This run uses the IHP SG13G2 PDK with a modified .lib file. The gates' delay, capacitance and power values were changed, so the results differ from those of the original IHP SG13G2. The other PDK files (.lef, .gds, wire RC) are unchanged.

**config.mk**
```make
export PLATFORM = ihp-sg13g2
export DESIGN_NAME = score_fetch_sequencer_flat
export DESIGN_NICKNAME = d
export VERILOG_FILES = /design/src/rtl/nw_pkg.sv /design/src/rtl/score_fetch_sequencer_if.sv /design/src/rtl/nw_cell_addr.sv /design/src/rtl/score_fetch_sequencer.sv /design/src/flat_wrapper.sv
export SDC_FILE = /design/constraint.sdc
export NUM_CORES = 1
export LEC_CHECK = 0
export BUFFER_PORTS_ARGS = -buffer_cell sg13g2_buf_2
export CAP_MARGIN = 20
export CORE_MARGIN = 30
export CORE_UTILIZATION = 30
export CTS_CLUSTER_DIAMETER = 30
export DETAILED_ROUTE_END_ITERATION = 7
export GPL_TIMING_DRIVEN = 0
export LIB_FILES = /design/modified/sg13g2_stdcell_typ_1p20V_25C.lib
export SETUP_SLACK_MARGIN = 0.2
export SLEW_MARGIN = 15
export SYNTH_ARGS = -nofsm -noshare
export SYNTH_HDL_FRONTEND = slang
export SYNTH_SLANG_ARGS = --single-unit
```
**constraint.sdc**
```tcl
create_clock -name clk -period 2.3 [get_ports clk]
set_clock_uncertainty 0.2 [all_clocks]
set_input_delay 0.345 -clock clk [delete_from_list [all_inputs] [get_ports clk]]
set_output_delay 0.345 -clock clk [all_outputs]
set_load 0.01 [all_outputs]
```
**src/rtl/nw_pkg.sv**
```systemverilog
// Shared Needleman-Wunsch definitions: the fetch-sequencer state enum and the
// output-manager buffer slot codes used with `count`.
package nw_pkg;

    typedef enum logic [2:0] {
        StIdle,
        StRdDiag,
        StRdUp,
        StRdLeft,
        StCapLeft,
        StPresent,
        StWaitAck,
        StDone
    } seq_state_e;

    localparam logic [1:0] SLOT_DIAG = 2'd0;
    localparam logic [1:0] SLOT_UP   = 2'd1;
    localparam logic [1:0] SLOT_LEFT = 2'd2;

endpackage

```
**src/rtl/score_fetch_sequencer_if.sv**
```systemverilog
// Bus bundle for score_fetch_sequencer.
//   Control side : start, sweep, i_in, j_in, cell_ack  (into the sequencer)
//   Score RAM    : ram_en, ram_addr                    (out of the sequencer)
//   Output mgr   : en_read, count, signal              (out of the sequencer)
//   Status       : cur_i, cur_j, busy, cell_valid, done, err
// modport master is the sequencer's view, slave is the surrounding system's.
interface score_fetch_sequencer_if #(
    parameter int unsigned N      = 16,
    parameter int unsigned IDX_W  = $clog2(N + 1),
    parameter int unsigned ADDR_W = $clog2((N + 1) * (N + 1))
);
    logic              start;
    logic              sweep;
    logic [IDX_W-1:0]  i_in;
    logic [IDX_W-1:0]  j_in;
    logic              cell_ack;
    logic              ram_en;
    logic [ADDR_W-1:0] ram_addr;
    logic              en_read;
    logic [1:0]        count;
    logic              signal;
    logic [IDX_W-1:0]  cur_i;
    logic [IDX_W-1:0]  cur_j;
    logic              busy;
    logic              cell_valid;
    logic              done;
    logic              err;

    modport master (
        input  start, sweep, i_in, j_in, cell_ack,
        output ram_en, ram_addr, en_read, count, signal,
        output cur_i, cur_j, busy, cell_valid, done, err
    );

    modport slave (
        output start, sweep, i_in, j_in, cell_ack,
        input  ram_en, ram_addr, en_read, count, signal,
        input  cur_i, cur_j, busy, cell_valid, done, err
    );
endinterface

```
**src/rtl/nw_cell_addr.sv**
```systemverilog
// Combinational score-RAM address generator for the three neighbours of cell
// (i, j) in a row-major (N+1)x(N+1) matrix with stride N+1.
//   i_i, j_i  : cell indices
//   diag_o    : (i-1)*S + (j-1)
//   up_o      : (i-1)*S + j
//   left_o    : i*S + (j-1)
// Arithmetic is done at ADDR_W; out-of-range indices simply wrap.
module nw_cell_addr #(
    parameter int unsigned N      = 16,
    parameter int unsigned IDX_W  = $clog2(N + 1),
    parameter int unsigned ADDR_W = $clog2((N + 1) * (N + 1))
) (
    input  logic [IDX_W-1:0]  i_i,
    input  logic [IDX_W-1:0]  j_i,
    output logic [ADDR_W-1:0] diag_o,
    output logic [ADDR_W-1:0] up_o,
    output logic [ADDR_W-1:0] left_o
);
    localparam logic [ADDR_W-1:0] One    = ADDR_W'(1);
    localparam logic [ADDR_W-1:0] Stride = ADDR_W'(N + 1);

    logic [ADDR_W-1:0] i_w, j_w, row_prev, row_cur;

    always_comb begin
        i_w      = ADDR_W'(i_i);
        j_w      = ADDR_W'(j_i);
        row_prev = (i_w - One) * Stride;
        row_cur  = i_w * Stride;
        diag_o   = row_prev + j_w - One;
        up_o     = row_prev + j_w;
        left_o   = row_cur + j_w - One;
    end
endmodule

```
**src/rtl/score_fetch_sequencer.sv**
```systemverilog
// Fetches the diag/up/left neighbour scores of a Needleman-Wunsch cell from
// the score RAM into the output manager, for one cell or a row-major sweep.
//   clk  : clock, rising edge
//   rst  : asynchronous active-low reset
//   bus  : score_fetch_sequencer_if.master (control, RAM read, output manager)
// Optional build macro SCORE_FETCH_BOUNDS_EN: reject single-cell requests whose
// indices fall outside 1..N with a one-cycle `err` pulse.
module score_fetch_sequencer
    import nw_pkg::*;
#(
    parameter int unsigned N      = 16,
    parameter int unsigned IDX_W  = $clog2(N + 1),
    parameter int unsigned ADDR_W = $clog2((N + 1) * (N + 1))
) (
    input  logic                    clk,
    input  logic                    rst,
    score_fetch_sequencer_if.master bus
);
    localparam logic [IDX_W-1:0] IdxOne = IDX_W'(1);
    localparam logic [IDX_W-1:0] IdxN   = IDX_W'(N);

    seq_state_e       state_q, state_d;
    logic             sweep_q, sweep_d;
    logic [IDX_W-1:0] cur_i_q, cur_i_d;
    logic [IDX_W-1:0] cur_j_q, cur_j_d;
    logic             reject;

    logic [ADDR_W-1:0] diag_addr, up_addr, left_addr;

    nw_cell_addr #(
        .N      (N),
        .IDX_W  (IDX_W),
        .ADDR_W (ADDR_W)
    ) u_cell_addr (
        .i_i    (cur_i_q),
        .j_i    (cur_j_q),
        .diag_o (diag_addr),
        .up_o   (up_addr),
        .left_o (left_addr)
    );

`ifdef SCORE_FETCH_BOUNDS_EN
    logic err_q;

    always_comb begin
        reject = !bus.sweep && (bus.i_in == '0 || bus.j_in == '0 ||
                                bus.i_in > IdxN || bus.j_in > IdxN);
    end

    always_ff @(posedge clk or negedge rst) begin
        if (!rst) begin
            err_q <= 1'b0;
        end else begin
            err_q <= (state_q == StIdle) && bus.start && reject;
        end
    end

    assign bus.err = err_q;
`else
    assign reject  = 1'b0;
    assign bus.err = 1'b0;
`endif

    // Next-state logic
    always_comb begin
        state_d = state_q;
        sweep_d = sweep_q;
        cur_i_d = cur_i_q;
        cur_j_d = cur_j_q;
        unique case (state_q)
            StIdle: begin
                if (bus.start && !reject) begin
                    sweep_d = bus.sweep;
                    cur_i_d = bus.sweep ? IdxOne : bus.i_in;
                    cur_j_d = bus.sweep ? IdxOne : bus.j_in;
                    state_d = StRdDiag;
                end
            end
            StRdDiag:  state_d = StRdUp;
            StRdUp:    state_d = StRdLeft;
            StRdLeft:  state_d = StCapLeft;
            StCapLeft: state_d = StPresent;
            StPresent: state_d = StWaitAck;
            StWaitAck: begin
                if (bus.cell_ack) begin
                    if (!sweep_q || (cur_i_q == IdxN && cur_j_q == IdxN)) begin
                        state_d = StDone;
                    end else begin
                        // Row-major advance: wrap j back to column 1 at end of row
                        if (cur_j_q == IdxN) begin
                            cur_j_d = IdxOne;
                            cur_i_d = cur_i_q + IdxOne;
                        end else begin
                            cur_j_d = cur_j_q + IdxOne;
                        end
                        state_d = StRdDiag;
                    end
                end
            end
            StDone:  state_d = StIdle;
            default: state_d = StIdle;
        endcase
    end

    always_ff @(posedge clk or negedge rst) begin
        if (!rst) begin
            state_q <= StIdle;
            sweep_q <= 1'b0;
            cur_i_q <= '0;
            cur_j_q <= '0;
        end else begin
            state_q <= state_d;
            sweep_q <= sweep_d;
            cur_i_q <= cur_i_d;
            cur_j_q <= cur_j_d;
        end
    end

    // Outputs decode from state only, so reset clears them asynchronously.
    // RAM latency is one cycle: each read is captured by en_read one state later.
    always_comb begin
        bus.ram_en     = 1'b0;
        bus.ram_addr   = '0;
        bus.en_read    = 1'b0;
        bus.count      = SLOT_DIAG;
        bus.signal     = 1'b0;
        bus.cell_valid = 1'b0;
        bus.done       = 1'b0;
        unique case (state_q)
            StRdDiag: begin
                bus.ram_en   = 1'b1;
                bus.ram_addr = diag_addr;
            end
            StRdUp: begin
                bus.ram_en   = 1'b1;
                bus.ram_addr = up_addr;
                bus.en_read  = 1'b1;
                bus.count    = SLOT_DIAG;
            end
            StRdLeft: begin
                bus.ram_en   = 1'b1;
                bus.ram_addr = left_addr;
                bus.en_read  = 1'b1;
                bus.count    = SLOT_UP;
            end
            StCapLeft: begin
                bus.en_read = 1'b1;
                bus.count   = SLOT_LEFT;
            end
            StPresent: bus.signal = 1'b1;
            StWaitAck: begin
                bus.signal     = 1'b1;
                bus.cell_valid = 1'b1;
            end
            StDone:  bus.done = 1'b1;
            default: ;
        endcase
    end

    assign bus.busy  = (state_q != StIdle);
    assign bus.cur_i = cur_i_q;
    assign bus.cur_j = cur_j_q;
endmodule
```
**src/flat_wrapper.sv**
```systemverilog
// flat-port wrapper written by rule: the top's interface ports become plain ports
module score_fetch_sequencer_flat import nw_pkg::*;
#(
    parameter int unsigned N      = 16,
    parameter int unsigned IDX_W  = $clog2(N + 1),
    parameter int unsigned ADDR_W = $clog2((N + 1) * (N + 1))
)
  (clk, rst, bus_start, bus_sweep, bus_i_in, bus_j_in, bus_cell_ack, bus_ram_en, bus_ram_addr, bus_en_read, bus_count, bus_signal, bus_cur_i, bus_cur_j, bus_busy, bus_cell_valid, bus_done, bus_err);
  score_fetch_sequencer_if #(.N(N), .IDX_W(IDX_W), .ADDR_W(ADDR_W)) bus_i ();
  input  logic clk;
  input  logic rst;
  input wire logic [$bits(bus_i.start)-1:0] bus_start;
  input wire logic [$bits(bus_i.sweep)-1:0] bus_sweep;
  input wire logic [$bits(bus_i.i_in)-1:0] bus_i_in;
  input wire logic [$bits(bus_i.j_in)-1:0] bus_j_in;
  input wire logic [$bits(bus_i.cell_ack)-1:0] bus_cell_ack;
  output wire logic [$bits(bus_i.ram_en)-1:0] bus_ram_en;
  output wire logic [$bits(bus_i.ram_addr)-1:0] bus_ram_addr;
  output wire logic [$bits(bus_i.en_read)-1:0] bus_en_read;
  output wire logic [$bits(bus_i.count)-1:0] bus_count;
  output wire logic [$bits(bus_i.signal)-1:0] bus_signal;
  output wire logic [$bits(bus_i.cur_i)-1:0] bus_cur_i;
  output wire logic [$bits(bus_i.cur_j)-1:0] bus_cur_j;
  output wire logic [$bits(bus_i.busy)-1:0] bus_busy;
  output wire logic [$bits(bus_i.cell_valid)-1:0] bus_cell_valid;
  output wire logic [$bits(bus_i.done)-1:0] bus_done;
  output wire logic [$bits(bus_i.err)-1:0] bus_err;
  assign bus_i.start = bus_start;
  assign bus_i.sweep = bus_sweep;
  assign bus_i.i_in = bus_i_in;
  assign bus_i.j_in = bus_j_in;
  assign bus_i.cell_ack = bus_cell_ack;
  assign bus_ram_en = bus_i.ram_en;
  assign bus_ram_addr = bus_i.ram_addr;
  assign bus_en_read = bus_i.en_read;
  assign bus_count = bus_i.count;
  assign bus_signal = bus_i.signal;
  assign bus_cur_i = bus_i.cur_i;
  assign bus_cur_j = bus_i.cur_j;
  assign bus_busy = bus_i.busy;
  assign bus_cell_valid = bus_i.cell_valid;
  assign bus_done = bus_i.done;
  assign bus_err = bus_i.err;
  score_fetch_sequencer #(.N(N), .IDX_W(IDX_W), .ADDR_W(ADDR_W)) u_core (.clk(clk), .rst(rst), .bus(bus_i));
endmodule
```
**ihp-sg13g2_excerpts/config.mk**
```make
# Some lines of ihp-sg13g2/config.mk
# A value set with ?= is a default, which the design's own settings replace.
export DONT_USE_CELLS += \
sg13g2_lgcp_1 \
sg13g2_sighold \
sg13g2_slgcp_1 \
sg13g2_dfrbp_2
export MIN_ROUTING_LAYER    ?= Metal2
export MAX_ROUTING_LAYER    ?= Metal5
```
**ihp-sg13g2_excerpts/tech.lef**
```lef
# Some lines of ihp-sg13g2/lef/sg13g2_tech.lef
LAYER Metal1
  TYPE ROUTING ;
  DIRECTION HORIZONTAL ;
  PITCH 0.42 ;
  WIDTH 0.16 ;
END Metal1
LAYER Metal2
  TYPE ROUTING ;
  DIRECTION VERTICAL ;
  PITCH 0.48 ;
  WIDTH 0.20 ;
END Metal2
LAYER Metal3
  TYPE ROUTING ;
  DIRECTION HORIZONTAL ;
  PITCH 0.42 ;
  WIDTH 0.20 ;
END Metal3
LAYER Metal4
  TYPE ROUTING ;
  DIRECTION VERTICAL ;
  PITCH 0.48 ;
  WIDTH 0.20 ;
END Metal4
LAYER Metal5
  TYPE ROUTING ;
  DIRECTION HORIZONTAL ;
  PITCH 0.42 ;
  WIDTH 0.20 ;
END Metal5
# Some lines of ihp-sg13g2/lef/sg13g2_stdcell.lef
SITE CoreSite
  CLASS CORE ;
  SIZE 0.48 BY 3.78 ;
END CoreSite
```
**ihp-sg13g2_excerpts/setRC.tcl**
```tcl
# Some lines of ihp-sg13g2/setRC.tcl
# kohm/um and pF/um, for estimates until the routed wires are extracted.
set_layer_rc -layer Metal2 -resistance 2.53519E-03 -capacitance 1.69121E-04
set_layer_rc -layer Metal3 -resistance 1.54329E-03 -capacitance 1.82832E-04
set_layer_rc -layer Metal4 -resistance 6.31424E-04 -capacitance 1.66454E-04
set_layer_rc -layer Metal5 -resistance 6.84051E-04 -capacitance 8.57431E-05
set_wire_rc -signal -resistance 2.07259E-03 -capacitance 1.73072E-04
set_wire_rc -clock -resistance 2.48603E-03 -capacitance 1.44812E-04
```
**ihp-sg13g2_excerpts/modified/cells.lib**
```liberty
/* Modified .lib (not the original IHP SG13G2 values) */
/* An excerpt, not the whole library; the values are the modified ones that the flow read. It holds,
   for a selection of cell families, the type with the most total area after synthesis (run 1). It
   also covers part of the worst setup path after synthesis (run 1). Delay tables are given for some
   arcs of that path, cut to the rows and columns near its slews and loads. Where several tables fit
   an arc's edges, the slowest sets its delay; tables that set no delay on this path are left out.
   The other tables are samples, cut to their first index points. Other cells, attributes and tables
   are omitted. */
/* /design/modified/sg13g2_stdcell_typ_1p20V_25C.lib (modified) */
library (sg13g2_stdcell_typ_1p20V_25C) {
  delay_model : table_lookup;
  capacitive_load_unit (1,pf);
  leakage_power_unit : "1pW";
  time_unit : "1ns";
  voltage_unit : "1V";
  nom_voltage : 1.2;
  power_lut_template (POWER_7x7ds1) {
    variable_1 : input_transition_time;
    variable_2 : total_output_net_capacitance;
  }
  lu_table_template (TIMING_DELAY_7x7ds1) {
    variable_1 : input_net_transition;
    variable_2 : total_output_net_capacitance;
  }
  power_lut_template (passive_POWER_7x1ds1) {
    variable_1 : input_transition_time;
  }
  cell (sg13g2_a21o_1) {
    area : 12.7008;
    pin (X) {
      direction : "output";
      function : "((A1*A2)+B1)";
      max_capacitance : 0.3;
      timing () {
        related_pin : "A2";
        timing_sense : positive_unate;
        timing_type : combinational;
        when : "!B1";
        cell_rise (TIMING_DELAY_7x7ds1) {
          index_1 ("0.0186, 0.0966");
          index_2 ("0.001, 0.0234");
          values ( \
            "0.0753749, 0.138197", \
            "0.104941, 0.168141" \
          );
        }
      }
    }
    pin (A1) {
      direction : "input";
      capacitance : 0.00298934;
    }
    pin (A2) {
      direction : "input";
      capacitance : 0.00308807;
    }
    pin (B1) {
      direction : "input";
      capacitance : 0.00289479;
    }
  }
  cell (sg13g2_a21oi_1) {
    area : 9.072;
    cell_leakage_power : 143.096;
    pin (Y) {
      direction : "output";
      function : "!((A1*A2)+B1)";
      max_capacitance : 0.3;
    }
    pin (A1) {
      direction : "input";
      capacitance : 0.00331531;
    }
    pin (A2) {
      direction : "input";
      capacitance : 0.00335444;
    }
    pin (B1) {
      direction : "input";
      capacitance : 0.00316612;
    }
  }
  cell (sg13g2_and2_1) {
    area : 9.072;
    cell_leakage_power : 185.774;
    pin (X) {
      direction : "output";
      function : "(A*B)";
      max_capacitance : 0.3;
      timing () {
        related_pin : "A";
        timing_sense : positive_unate;
        timing_type : combinational;
        cell_rise (TIMING_DELAY_7x7ds1) {
          index_1 ("0.0186, 0.0966, 0.174");
          index_2 ("0.001, 0.0234, 0.039");
          values ( \
            "0.0841978, 0.171554, 0.227057", \
            "0.125079, 0.213671, 0.269077", \
            "0.151906, 0.241548, 0.297241" \
          );
        }
      }
    }
    pin (A) {
      direction : "input";
      capacitance : 0.00289852;
    }
    pin (B) {
      direction : "input";
      capacitance : 0.00289118;
    }
  }
  cell (sg13g2_buf_1) {
    area : 7.2576;
    cell_leakage_power : 92.6663;
    pin (X) {
      direction : "output";
      function : "A";
      max_capacitance : 0.3;
      timing () {
        related_pin : "A";
        timing_sense : positive_unate;
        timing_type : combinational;
        cell_rise (TIMING_DELAY_7x7ds1) {
          index_1 ("0.0186, 0.0966");
          index_2 ("0.001, 0.0234");
          values ( \
            "0.055168, 0.128", \
            "0.0921015, 0.165643" \
          );
        }
      }
    }
    pin (A) {
      direction : "input";
      capacitance : 0.00264817;
    }
  }
  cell (sg13g2_dfrbpq_1) {
    area : 48.9888;
    cell_leakage_power : 510.516;
    pin (Q) {
      direction : "output";
      function : "IQ";
      max_capacitance : 0.3;
      timing () {
        related_pin : "CLK";
        timing_sense : non_unate;
        timing_type : rising_edge;
        cell_rise (TIMING_DELAY_7x7ds1) {
          index_1 ("0.0186, 0.0966");
          index_2 ("0.039, 0.0648");
          values ( \
            "0.243682, 0.309803", \
            "0.278883, 0.344674" \
          );
        }
      }
    }
    pin (CLK) {
      direction : "input";
      capacitance : 0.00271429;
      internal_power () {
        rise_power (passive_POWER_7x1ds1) {
          index_1 ("0.0186, 0.0966, 0.174");
          values ( \
            "0.0121515, 0.0117266, 0.0117556" \
          );
        }
      }
    }
    pin (D) {
      direction : "input";
      capacitance : 0.00139123;
    }
    pin (RESET_B) {
      direction : "input";
      capacitance : 0.00498493;
    }
    ff (IQ,IQN) {
      clear : "RESET_B'";
      clocked_on : "CLK";
      next_state : "D";
    }
  }
  cell (sg13g2_inv_1) {
    area : 5.4432;
    cell_leakage_power : 50.4026;
    pin (Y) {
      direction : "output";
      function : "!(A)";
      max_capacitance : 0.3;
      timing () {
        related_pin : "A";
        timing_sense : negative_unate;
        timing_type : combinational;
        cell_rise (TIMING_DELAY_7x7ds1) {
          index_1 ("0.0186, 0.0966, 0.174");
          index_2 ("0.001, 0.0234");
          values ( \
            "0.0220042, 0.0908397", \
            "0.0426217, 0.136296", \
            "0.0529215, 0.172302" \
          );
        }
      }
    }
    pin (A) {
      direction : "input";
      capacitance : 0.0028101;
    }
  }
  cell (sg13g2_mux2_1) {
    area : 18.144;
    cell_leakage_power : 349.801;
    pin (X) {
      direction : "output";
      function : "(!S*A0)+(S*A1)";
      max_capacitance : 0.3;
      timing () {
        related_pin : "A0";
        timing_sense : positive_unate;
        timing_type : combinational;
        cell_rise (TIMING_DELAY_7x7ds1) {
          index_1 ("0.0186, 0.0966");
          index_2 ("0.001, 0.0234, 0.039");
          values ( \
            "0.0777625, 0.147273, 0.190965", \
            "0.112718, 0.182556, 0.226343" \
          );
        }
      }
    }
    pin (A0) {
      direction : "input";
      capacitance : 0.00244688;
    }
    pin (A1) {
      direction : "input";
      capacitance : 0.00253846;
    }
    pin (S) {
      direction : "input";
      capacitance : 0.00444427;
    }
  }
  cell (sg13g2_nand2_1) {
    area : 7.2576;
    cell_leakage_power : 61.7467;
    pin (Y) {
      direction : "output";
      function : "!(A*B)";
      max_capacitance : 0.3;
      timing () {
        related_pin : "A";
        timing_sense : negative_unate;
        timing_type : combinational;
        cell_rise (TIMING_DELAY_7x7ds1) {
          index_1 ("0.0186, 0.0966");
          index_2 ("0.001, 0.0234, 0.039");
          values ( \
            "0.01772, 0.067751, 0.101475", \
            "0.0340904, 0.10102, 0.135947" \
          );
        }
      }
    }
    pin (A) {
      direction : "input";
      capacitance : 0.00236646;
    }
    pin (B) {
      direction : "input";
      capacitance : 0.00244206;
    }
  }
  cell (sg13g2_nor2_1) {
    area : 7.2576;
    cell_leakage_power : 55.5587;
    pin (Y) {
      direction : "output";
      function : "!(A+B)";
      max_capacitance : 0.3;
    }
    pin (A) {
      direction : "input";
      capacitance : 0.00276702;
    }
    pin (B) {
      direction : "input";
      capacitance : 0.00265634;
    }
  }
  cell (sg13g2_nor3_2) {
    area : 16.3296;
    pin (Y) {
      direction : "output";
      function : "!(A+B+C)";
      max_capacitance : 0.6;
      timing () {
        related_pin : "C";
        timing_sense : negative_unate;
        timing_type : combinational;
        cell_rise (TIMING_DELAY_7x7ds1) {
          index_1 ("0.0966, 0.174, 0.3294");
          index_2 ("0.001, 0.0468");
          values ( \
            "0.0792612, 0.322436", \
            "0.0955219, 0.357331", \
            "0.117862, 0.425001" \
          );
        }
      }
    }
    pin (A) {
      direction : "input";
      capacitance : 0.00524132;
    }
    pin (B) {
      direction : "input";
      capacitance : 0.00523414;
    }
    pin (C) {
      direction : "input";
      capacitance : 0.00507038;
    }
  }
  cell (sg13g2_o21ai_1) {
    area : 9.072;
    cell_leakage_power : 116.509;
    pin (Y) {
      direction : "output";
      function : "!((A1+A2)*B1)";
      max_capacitance : 0.3;
      timing () {
        related_pin : "A2";
        timing_sense : negative_unate;
        timing_type : combinational;
        cell_rise (TIMING_DELAY_7x7ds1) {
          index_1 ("0.0966, 0.174");
          index_2 ("0.001, 0.0234, 0.039");
          values ( \
            "0.120419, 0.345229, 0.492811", \
            "0.148703, 0.392909, 0.541091" \
          );
        }
      }
      internal_power () {
        related_pin : "B1";
        rise_power (POWER_7x7ds1) {
          index_1 ("0.0186, 0.0966");
          index_2 ("0.001, 0.0234, 0.039");
          values ( \
            "0.00224398, 0.00292447, 0.00291437", \
            "0.00204077, 0.00261173, 0.00266336" \
          );
        }
      }
    }
    pin (A1) {
      direction : "input";
      capacitance : 0.00360756;
    }
    pin (A2) {
      direction : "input";
      capacitance : 0.00357444;
    }
    pin (B1) {
      direction : "input";
      capacitance : 0.0034343;
    }
  }
  cell (sg13g2_or2_1) {
    area : 9.072;
    cell_leakage_power : 117.193;
    pin (X) {
      direction : "output";
      function : "(A+B)";
      max_capacitance : 0.3;
      timing () {
        related_pin : "A";
        timing_sense : positive_unate;
        timing_type : combinational;
        cell_rise (TIMING_DELAY_7x7ds1) {
          index_1 ("0.0186, 0.0966, 0.174");
          index_2 ("0.001, 0.0234, 0.039");
          values ( \
            "0.0653854, 0.141916, 0.192298", \
            "0.108495, 0.185632, 0.236076", \
            "0.136297, 0.214442, 0.264838" \
          );
        }
      }
    }
    pin (A) {
      direction : "input";
      capacitance : 0.00241938;
    }
    pin (B) {
      direction : "input";
      capacitance : 0.00225118;
    }
  }
  cell (sg13g2_tielo) {
    area : 7.2576;
    cell_leakage_power : 63.6328;
    pin (L_LO) {
      direction : "output";
      function : "0";
    }
  }
  cell (sg13g2_xnor2_1) {
    area : 14.5152;
    cell_leakage_power : 126.599;
    pin (Y) {
      direction : "output";
      function : "!(A^B)";
      max_capacitance : 0.3;
      timing () {
        related_pin : "A";
        timing_sense : positive_unate;
        timing_type : combinational;
        when : "B";
        cell_rise (TIMING_DELAY_7x7ds1) {
          index_1 ("0.0966, 0.174, 0.3294");
          index_2 ("0.001, 0.0234");
          values ( \
            "0.14963, 0.248937", \
            "0.180151, 0.281058", \
            "0.224264, 0.328359" \
          );
        }
      }
      internal_power () {
        related_pin : "B";
        rise_power (POWER_7x7ds1) {
          index_1 ("0.0186, 0.0966");
          index_2 ("0.001, 0.0234, 0.039");
          values ( \
            "0.00898877, 0.00895141, 0.00874748", \
            "0.00860774, 0.00878589, 0.0087426" \
          );
        }
      }
    }
    pin (A) {
      direction : "input";
      capacitance : 0.00466609;
    }
    pin (B) {
      direction : "input";
      capacitance : 0.0042233;
    }
  }
  cell (sg13g2_xor2_1) {
    area : 14.5152;
    pin (X) {
      direction : "output";
      function : "(A^B)";
      max_capacitance : 0.3;
      timing () {
        related_pin : "A";
        timing_sense : positive_unate;
        timing_type : combinational;
        when : "!B";
        cell_rise (TIMING_DELAY_7x7ds1) {
          index_1 ("0.0186, 0.0966, 0.174, 0.3294");
          index_2 ("0.001, 0.0234");
          values ( \
            "0.103443, 0.296122", \
            "0.156531, 0.348234", \
            "0.192401, 0.383194", \
            "0.245281, 0.435025" \
          );
        }
      }
    }
    pin (A) {
      direction : "input";
      capacitance : 0.00476857;
    }
    pin (B) {
      direction : "input";
      capacitance : 0.00426256;
    }
  }
}
```
(results with the modified .lib)
## The excerpt's cells in the synthesized netlist (run 1)

Cells by type:

| cell type | number | total area (um^2) |
|---|---|---|
| dfrbpq_1 | 14 | 685.8 |
| o21ai_1 | 47 | 426.4 |
| xnor2_1 | 19 | 275.8 |
| a21oi_1 | 30 | 272.2 |
| nor2_1 | 34 | 246.8 |
| nand2_1 | 26 | 188.7 |
| mux2_1 | 10 | 181.4 |
| and2_1 | 18 | 163.3 |
| buf_1 | 20 | 145.2 |
| xor2_1 | 9 | 130.6 |
| or2_1 | 12 | 108.9 |
| a21o_1 | 8 | 101.6 |
| inv_1 | 14 | 76.2 |
| nor3_2 | 2 | 32.7 |
| tielo | 1 | 7.3 |
| types not in the excerpt (15) | 101 | 1,084.3 |
| total | 365 | 4,127.0 |

## Cell delays on the worst setup path before layout (run 1)

OpenSTA, ideal clock, no wires.

| start of the path | value |
|---|---|
| kind | reg-to-output |
| launch clock arrival | 0.0000 ns |

Arc by arc:

| cell type | timing arc | edges | slew at the input (ns) | fanout | output load (pF) | cell delay (ns) |
|---|---|---|---|---|---|---|
| dfrbpq_1 | CLK->Q | rise->rise | 0.0000 | 11 | 0.0408 | 0.2398 |
| xor2_1 | A->X | rise->rise | 0.1588 | 5 | 0.0193 | 0.3414 |
| xor2_1 | A->X | rise->fall | 0.2765 | 3 | 0.0085 | 0.2225 |
| o21ai_1 | A2->Y | fall->rise | 0.1432 | 6 | 0.0185 | 0.3226 |
| a221oi_1 | A1->Y | rise->fall | 0.3066 | 1 | 0.0042 | 0.1447 |
| xnor2_1 | B->Y | fall->fall | 0.1110 | 4 | 0.0135 | 0.2307 |
| nor3_2 | C->Y | fall->rise | 0.1452 | 1 | 0.0047 | 0.1100 |
| xnor2_1 | A->Y | rise->rise | 0.0973 | 1 | 0.0031 | 0.1594 |
| a21o_1 | A2->X | rise->rise | 0.0906 | 1 | 0.0100 | 0.1280 |

| end of the path | value |
|---|---|
| data arrival time | 1.8991 ns |
| required time | 1.7550 ns |
| path slack | -0.1441 ns |

(results with the modified .lib)
==> results_dict.tcl, run 1 <==
set metrics [dict create \
    crit_arrival_ns 2.38 \
    final_wtd_congestion 0.511 \
    post_synthesis_sequential_element_count 14 \
    numClockSinks 14 \
    cts.reportedPaths.clkPinSlew_ns 0.06 \
    postSynthCellCount 365 \
    chipWidth_um 177 \
    final_period_minus_worst_setup_slack_ns 2.92 \
    fin_hold_ws_ns 0.108 \
    detail-route-antenna-nets 0 \
    grt_pass1_vias 3037 \
    final_net_count 509 \
    placement.setup.worst_slack_ns -0.645 \
    port_buffers 41 \
    failed_checks "setup timing" \
    pin_count 43 \
    report.final.hold_viol_count 0 \
    drt-initial-drc-count 221 \
    clockBufferDepth 2 \
    setup_viol_count_final 6 \
    result_of_the_run "finished, violations left" \
    core_area_um2 13200 \
    vias_per_cell 6.63 \
    setup.worst_path.end_class "output port" \
    tritoncts.num_buffers 3 \
    grt_first_pass_wirelength_mm 20.3 \
    fin_ws_ns -0.621 \
    drv_fanout 0 \
    timing.critical_path.from_type "register" \
    route.final.wire_length_mm 13.9 \
    avgSynthCellArea_um2 11.3 \
    instance_area_after_placement_um2 4710 \
    fmax_mhz 342 \
    ctsHoldBuffers 0 \
    dp_hpwl_mm 9.79 \
    start_util_pct 31.2 \
    post_route_cells_drive_above_1_share_pct 21.7 \
    max_cap_viol_count 0 \
    routed_vias 3268 \
    synth-warning-count 1 \
    worst_skew_pair.late_latency_ns 0.20 \
    design.die.area_um2 31400 \
    tapCellCount 0 \
    routed_wire_length_per_instance_um 28.2 \
    synth.distinct_cells 30 \
    overflow 0 \
    path_max_fanout 5 \
    ys_dominant_reg_cell "sg13g2_dfrbpq_1" \
    rows 30 \
    postLayoutCoreUtil_pct 43.1 \
    tritoncts "done" \
    normalized_max_slew_margin_pct 85.6 \
    die_height_um 177 \
    final_standard_cell_area_without_fillers_um2 5700 \
    cts-root-buf "sg13g2_buf_4" \
    final-max-slew-violation-count 0 \
    timing.critical_path.required_ns 1.75 \
    number_of_antenna_violations_at_the_first_check_in_global_routing 0 \
    final.period_utilization_pct 127 \
    tightestPinTransition_ns 0.360 \
    hold_class "register to register" \
    largest_net_degree_at_the_start_of_global_routing 9 \
    remaining_drc_errors 0 \
    ctsHtreeMaxLevel 1 \
    syn-cell-area_um2 4130 \
    drtPass1Iterations 4 \
    rsz0062_at_grt "true" \
    synth_sequential_area_ratio_pct 16.6 \
    crit_type "register to output port" \
    grt_usage_pct 5.52 \
    synthesized_netlist_net_count 380 \
    diodes 0 \
    area_growth_pct 38.1 \
]
[metrics by stage]
stage,TNS [ns],cells
floorplan,-0.209,365
global placement,-2.00,406
detailed placement,-3.16,434
CTS,-2.25,476
global route,-4.25,493
finish,-3.34,493
[metal layers]
layer / GRT usage (%) / vias up / wire length (µm)
Metal4: 0.453 / 2 / 1450
Metal2: 14.0 / 1487 / 6630
Metal1: - / 1546 / -
Metal5: 0 / - / 1
Metal3: 8.28 / 233 / 5840
[cell type report]
cell class,count,area (µm²)
Fill cell,833,7530
Multi-Input combinational cell,308,3160
Timing Repair Buffer,124,1300
Sequential cell,14,699
Buffer,28,401
Inverter,14,81.6
Clock buffer,4,50.8
Tie cell,1,7.26
[final timing paths]
kind	startpoint	to	slack [ns]	depth (start not counted)
min in group asynchronous	rst	u_core.bus.cur_j[0]	0.34	2
max in group asynchronous	rst	u_core.bus.cur_j[4]	1.48	2
worst max-delay path	u_core.bus.cur_i[2]	bus_ram_addr[8]	-0.62	13
worst min register to register	u_core.sweep_q	u_core.sweep_q	0.11	1
worst max register to register	u_core.bus.cur_j[1]	u_core.bus.cur_i[0]	0.20	12
worst min-delay path	u_core.sweep_q	u_core.sweep_q	0.11	1
[cells in the final DEF, fill, tap and decap left out, types with 14 or more instances in the layout]
master	synthesis	layout
sg13g2_nand3_1	14	14
sg13g2_a21oi_1	30	28
sg13g2_nor2_1	34	29
sg13g2_and2_1	18	18
sg13g2_buf_1	20	71
sg13g2_xnor2_1	19	19
sg13g2_nand2_1	26	26
sg13g2_nor3_1	16	14
sg13g2_o21ai_1	47	47
sg13g2_a22oi_1	20	20
sg13g2_buf_2	4	60
[cell families after synthesis]
family / after synthesis / synth area share, %
AOI/OAI and AO/OA: 115 / 28.2
xor gates and xnor gates: 28 / 9.85
buffers and inverters: 42 / 8.09
DFF: 14 / 16.6
muxes: 10 / 4.40
other: 1 / 0.176
and+or+nand+nor: 155 / 32.7
[sequential cells by signal (all words and copies together) (netlist names)]
register / cells
u_core.bus.cur_i: 5
u_core.bus.cur_j: 5
u_core.state_q: 3
u_core.sweep_q: 1
[synthesized netlist by cell type, types with 2 or more instances]
| cell | number | area (µm²) |
|---|---|---|
| sg13g2_or3_1 | 2 | 25.4 |
| sg13g2_o21ai_1 | 47 | 426 |
| sg13g2_nand2_1 | 26 | 189 |
| sg13g2_buf_8 | 2 | 47.2 |
| sg13g2_nor2_1 | 34 | 247 |
| sg13g2_nand3b_1 | 2 | 25.4 |
| sg13g2_mux2_1 | 10 | 181 |
| sg13g2_a21o_1 | 8 | 102 |
| sg13g2_nor3_1 | 16 | 145 |
| sg13g2_inv_1 | 14 | 76.2 |
| sg13g2_buf_1 | 20 | 145 |
| sg13g2_nand3_1 | 14 | 127 |
| sg13g2_a221oi_1 | 10 | 145 |
| sg13g2_a22oi_1 | 20 | 217 |
| sg13g2_nor4_1 | 2 | 21.8 |
| sg13g2_a21oi_1 | 30 | 272 |
| sg13g2_xor2_1 | 9 | 131 |
| sg13g2_or4_1 | 2 | 29.0 |
| sg13g2_nand2b_1 | 10 | 90.7 |
| sg13g2_nor3_2 | 2 | 32.7 |
| sg13g2_xnor2_1 | 19 | 276 |
| sg13g2_and2_1 | 18 | 163 |
| sg13g2_buf_2 | 4 | 36.3 |
| sg13g2_and3_1 | 2 | 25.4 |
| sg13g2_dfrbpq_1 | 14 | 686 |
| sg13g2_buf_4 | 2 | 29.0 |
| sg13g2_or2_1 | 12 | 109 |
| sg13g2_nor2b_1 | 12 | 109 |
[worst max-delay path, stage by stage, from the launching register on]
cell             delay (ns)
sg13g2_dfrbpq_2        0.20
sg13g2_buf_8           0.09
sg13g2_xor2_1          0.27
sg13g2_mux2_1          0.22
sg13g2_a22oi_1         0.08
sg13g2_buf_4           0.14
sg13g2_o21ai_1         0.14
sg13g2_buf_2           0.16
sg13g2_a221oi_1        0.14
sg13g2_xnor2_1         0.23
sg13g2_nor3_2          0.13
sg13g2_xnor2_1         0.16
sg13g2_a21o_1          0.12
sg13g2_buf_2           0.10
[what timing repair did]
action | in CTS | in global routing
endpoints found under the setup margin | 18 | 18
gates cloned | 0 | 0
pin swaps | 30 | 17
setup buffers | 38 | 17
resized for setup | 58 | 24
Power of run 1 is left out: the tool's default activity adds up to more than one toggle a clock period on the data nets, which glitch-free logic cannot reach.
==> run 2, diff against run 1 <==
- REMOVE_ABC_BUFFERS: unset -> 1
(results with the modified .lib)
==> run 2 against run 1 <==
  * The run still ends with setup timing unresolved
  * Utilization down 1.0 points
  * Maximum frequency about the same
  * Critical path depth grew 2
  * First-iteration DRC count decreased by 15%
  * Setup slack about the same
  * Hold slack about the same
  * Via count shrank 4.8%
  * Flip-flop and latch count is the same
==> results_dict.tcl, run 2 (synthesized netlist as in run 1, its figures left out) <==
set metrics [dict create \
    normalized_max_slew_margin_pct 86.0 \
    tightestPinTransition_ns 0.351 \
    postLayoutCoreUtil_pct 42.1 \
    grt_pass1_vias 3045 \
    tritoncts "done" \
    timing.critical_path.required_ns 1.75 \
    worst-path-stages 15 \
    worst_skew_pair.late_latency_ns 0.20 \
    cts.reportedPaths.clkPinSlew_ns 0.06 \
    ctsHtreeMaxLevel 1 \
    die_height_um 177 \
    result_of_the_run "finished, violations left" \
    timing.critical_path.buf_inv 6 \
    detail-route-antenna-nets 0 \
    path_max_fanout 5 \
    route.metal4.wl_um 822 \
    dp_hpwl_mm 8.92 \
    highest_layer_used_for_signal_routing "Metal4" \
    most_frequent_standard_cell_in_the_layout_excluding_fill_and_tap_cells "sg13g2_buf_1" \
    final-max-slew-violation-count 0 \
    numClockSinks 14 \
    cts-root-buf "sg13g2_buf_4" \
    hold_class "register to register" \
    routed_wire_length_per_instance_um 25.1 \
    crit_chain "buf_8 -> buf_16 -> buf_16 -> xor2_1 -> buf_2 -> o21ai_1 -> a21oi_1 -> o21ai_1 -> buf_2 -> a22oi_1 -> or3_1 -> a221oi_1 -> xnor2_1 -> o21ai_1 -> buf_2" \
    tritoncts.num_buffers 3 \
    rsz0062_at_grt "true" \
    crit_type "register to output port" \
    most_frequent_cells_in_the_layout "sg13g2_buf_1, sg13g2_buf_2, sg13g2_o21ai_1" \
    diodes 0 \
    clockBufferDepth 2 \
    final_wtd_congestion 0.502 \
    critical_path.slowest_cell "sg13g2_o21ai_1" \
    final_standard_cell_area_without_fillers_um2 5560 \
    grt_first_pass_wirelength_mm 19.2 \
    remaining_drc_errors 0 \
    drv_fanout 0 \
    setup.worst_path.end_class "output port" \
    number_of_antenna_violations_at_the_first_check_in_global_routing 0 \
    drtPass1Iterations 4 \
    core_area_um2 13200 \
    largest_net_degree_at_the_start_of_global_routing 9 \
    placement.setup.worst_slack_ns -0.990 \
    area_growth_pct 34.8 \
    instance_area_after_placement_um2 4580 \
    post_route_cells_drive_above_1_share_pct 22.7 \
    design.die.area_um2 31400 \
    fmax_mhz 342 \
    route.layer.metal2.wl_mm 6.37 \
    grt_usage_pct 5.11 \
    critical-path-max-stage-delay_ns 0.20 \
    vias_per_cell 6.30 \
    overflow 0 \
    chipWidth_um 177 \
    drt-initial-drc-count 188 \
    hold_critical_path_depth 1 \
    final_period_minus_worst_setup_slack_ns 2.92 \
    rr_worst_depth 12 \
    routed_vias 3112 \
    final.period_utilization_pct 127 \
    failed_checks "setup timing" \
    report.final.hold_viol_count 0 \
    rows 30 \
    max_cap_viol_count 0 \
    tapCellCount 0 \
    wl_metal3_mm 5.22 \
    timing.critical_path.from_type "register" \
    crit_arrival_ns 2.38 \
    fin_ws_ns -0.621 \
    setup_viol_count_final 7 \
    crit_family "compound AO/OA/AOI/OAI gates" \
    nFillCells 876 \
    port_buffers 41 \
    final_net_count 511 \
    start_util_pct 31.2 \
    pin_count 43 \
    route.final.wire_length_mm 12.4 \
]
[run 2: changes by cell type in the layout (fill, tap and decap cells not counted), sizes merged]
| cell | delta |
|---|---|
| buf | +1 |
[run 2: cell type report]
type	count	area, µm²	share of cell area (%)
Multi-Input combinational cell	308	3180	57.1
Timing Repair Buffer	154	1560	28.1
Sequential cell	14	691	12.4
Inverter	14	78.0	1.40
Clock buffer	3	43.5	0.783
Tie cell	1	7.26	0.130
[run 2: final timing paths]
kind                                      from                   to  slack (ns)
min reg2reg                     u_core.sweep_q       u_core.sweep_q        0.11
max                        u_core.bus.cur_i[3]      bus_ram_addr[6]       -0.62
min                             u_core.sweep_q       u_core.sweep_q        0.11
max in group asynchronous                  rst  u_core.bus.cur_j[0]        1.47
max reg2reg                u_core.bus.cur_i[2]  u_core.bus.cur_i[0]        0.28
min in group asynchronous                  rst  u_core.bus.cur_j[1]        0.34
[run 2: per-layer routing]
layer	up-vias	track usage, %
Metal1	1554	-
Metal2	1441	13.2
Metal3	117	7.77
Metal4	0	0.0709
Metal5	-	0
[run 2: what timing repair did]
action / CTS / global route
setup buffers: 58 / 8
hold buffers: 0 / 0
pin swaps: 37 / 18
setup endpoints to repair: 18 / 18
gates resized for setup: 62 / 30
[run 2: per-stage QoR]
step           setup TNS, ns  instances  hold slack [ns]
3_5_place_dp           -5.97        425           0.0925
5_1_grt                -5.06        494            0.129
6_report               -3.72        494            0.108
4_1_cts                -3.18        486            0.110
2_1_floorplan          -1.18        337           0.0814
3_3_place_gp           -5.00        378           0.0920
Power of run 2 is left out for the same reason.
==> run 3, diff against run 2 <==
- clock period: 2.3 -> 2.88 ns (I/O delays scaled with it)
(results with the modified .lib)
==> run 3 against run 2 <==
  * First-iteration DRC count did not move
  * Cell area fell by 3.6%
  * Setup slack improved by 0.52 ns
  * Register-to-register slack improved by 0.09 ns
  * Largest cell class unchanged
  * Flip-flop and latch count did not move
  * Highest routed layer is now Metal5
  * The flow still finishes with violations (setup timing)
==> results_dict.tcl, run 3 (synthesized netlist as in run 1, its figures left out) <==
set metrics [dict create \
    result_of_the_run "finished, violations left" \
    failed_checks "setup timing" \
    postLayoutCoreUtil_pct 40.5 \
    grt_usage_pct 5.06 \
    chipWidth_um 177 \
    crit_type "register to output port" \
    ctsHtreeMaxLevel 1 \
    max_cap_viol_count 0 \
    remaining_drc_errors 0 \
    tritoncts.num_buffers 3 \
    timing.critical_path.from_type "register" \
    area.sequential_um2 689 \
    rsz0062_at_grt "true" \
    tapCellCount 0 \
    most_frequent_standard_cell_in_the_layout_excluding_fill_and_tap_cells "sg13g2_buf_1" \
    multi_input_area_um2 3160 \
    ctsHoldBuffers 0 \
    numClockSinks 14 \
    final-max-slew-violation-count 0 \
    drtPass1Iterations 4 \
    dp_hpwl_mm 8.92 \
    worst_skew_pair.late_latency_ns 0.20 \
    grt_pass1_vias 2994 \
    final_net_count 497 \
    routed_vias 3047 \
    placedCellCount 425 \
    detail-route-antenna-nets 0 \
    setup.worst_path.end_class "output port" \
    rr_worst_depth 12 \
    diodes 0 \
    start_util_pct 31.2 \
    routed_wire_length_per_instance_um 25.3 \
    cts.reportedPaths.clkPinSlew_ns 0.06 \
    fmax_mhz 335 \
    report.final.hold_viol_count 0 \
    rows 30 \
    fin_ws_ns -0.102 \
    pin_count 43 \
    design.die.area_um2 31400 \
    hold_class "register to register" \
    path_common_cell "sg13g2_buf_1" \
    crit_chain "buf_8 -> buf_16 -> buf_1 -> nor3_2 -> a22oi_1 -> xor2_1 -> o21ai_1 -> buf_1 -> nand2b_1 -> xnor2_1 -> buf_1 -> buf_1 -> nor4_2 -> a221oi_1 -> nand3_1 -> buf_2" \
    number_of_antenna_violations_at_the_first_check_in_global_routing 0 \
    area_growth_pct 29.9 \
    final_wtd_congestion 0.502 \
    path_max_fanout 4 \
    overflow 0 \
    normalized_max_slew_margin_pct 86.1 \
    endpoint "bus_ram_addr[7]" \
    port_buffers 41 \
    instance_area_after_placement_um2 4580 \
    clockBufferDepth 2 \
    drt-initial-drc-count 188 \
    largest_net_degree_at_the_start_of_global_routing 9 \
    layout.cells.non_filler 480 \
    reg2reg_from "u_core.bus.cur_j[4]" \
    tightestPinTransition_ns 0.348 \
    critical_path.slowest_cell "sg13g2_xnor2_1" \
    die_height_um 177 \
    ff2ff_setup_slack_ns 0.37 \
    nFillCells 893 \
    most_frequent_cells_in_the_layout "sg13g2_buf_1, sg13g2_buf_2, sg13g2_o21ai_1" \
    route.final.wire_length_mm 12.1 \
    post_route_cells_drive_above_1_share_pct 20.2 \
    grt_first_pass_wirelength_mm 18.9 \
    vias_per_cell 6.35 \
    rr_endpoint "u_core.bus.cur_i[0]" \
    critical-path-max-stage-delay_ns 0.26 \
    timing.critical_path.required_ns 2.25 \
    crit_arrival_ns 2.35 \
    hold_critical_path_depth 1 \
    cts-root-buf "sg13g2_buf_4" \
    cp-startpoint "u_core.bus.cur_i[2]" \
    setup_viol_count_final 4 \
    final_period_minus_worst_setup_slack_ns 2.98 \
    final.period_utilization_pct 104 \
    tritoncts "done" \
    core_area_um2 13200 \
    final_standard_cell_area_without_fillers_um2 5360 \
    drv_fanout 0 \
]
run 3: timing repair:
action,in CTS,in global routing
pin swaps,34,22
endpoints found under the setup margin,6,10
setup buffers,45,7
resized for setup,51,18
run 3: final cells by class:
class | count | area share, %
repair buffers | 140 | 25.8
multi-input cells | 308 | 59.0
tie cells | 1 | 0.135
inverters | 14 | 1.42
clock buffers | 3 | 0.812
flip-flops and latches | 14 | 12.9
run 3: how the worst min path moves through the flow:
| stage | from | end | slack [ns] |
|---|---|---|---|
| 6_report | u_core.sweep_q | u_core.sweep_q | 0.11 |
| 5_1_grt | u_core.sweep_q | u_core.sweep_q | 0.13 |
| 4_1_cts | u_core.sweep_q | u_core.sweep_q | 0.11 |
| 3_5_place_dp | u_core.sweep_q | u_core.sweep_q | 0.09 |
| 3_3_place_gp | u_core.sweep_q | u_core.sweep_q | 0.09 |
| 2_1_floorplan | u_core.sweep_q | u_core.sweep_q | 0.08 |
run 3: layer usage:
layer	track usage, %	wire length (µm)	vias up	share of wire (%)
Metal1	-	-	1521	-
Metal2	13.1	6360	1421	52
Metal3	7.71	5100	103	42
Metal4	0	639	2	5.3
Metal5	0	19	-	0.16
run 3: critical path, delay by kind of cell (launching register included):
| family | cells | cell delay, ns |
|---|---|---|
| buf+inv | 7 | 0.79 |
| xor+xnor | 2 | 0.45 |
| compound gates | 3 | 0.39 |
| simple gates | 4 | 0.33 |
| flops | 1 | 0.18 |
run 3: through the flow:
| step | setup TNS, ns | setup slack [ns] | hold slack, ns |
|---|---|---|---|
| detailed placement | -1.94 | -0.497 | 0.0925 |
| finish | -0.277 | -0.102 | 0.107 |
| floorplan | 0 | 0.154 | 0.0814 |
| global placement | -1.60 | -0.444 | 0.0920 |
| CTS | -0.106 | -0.0410 | 0.109 |
| global route | -1.20 | -0.270 | 0.130 |
Power of run 3 is left out for the same reason.
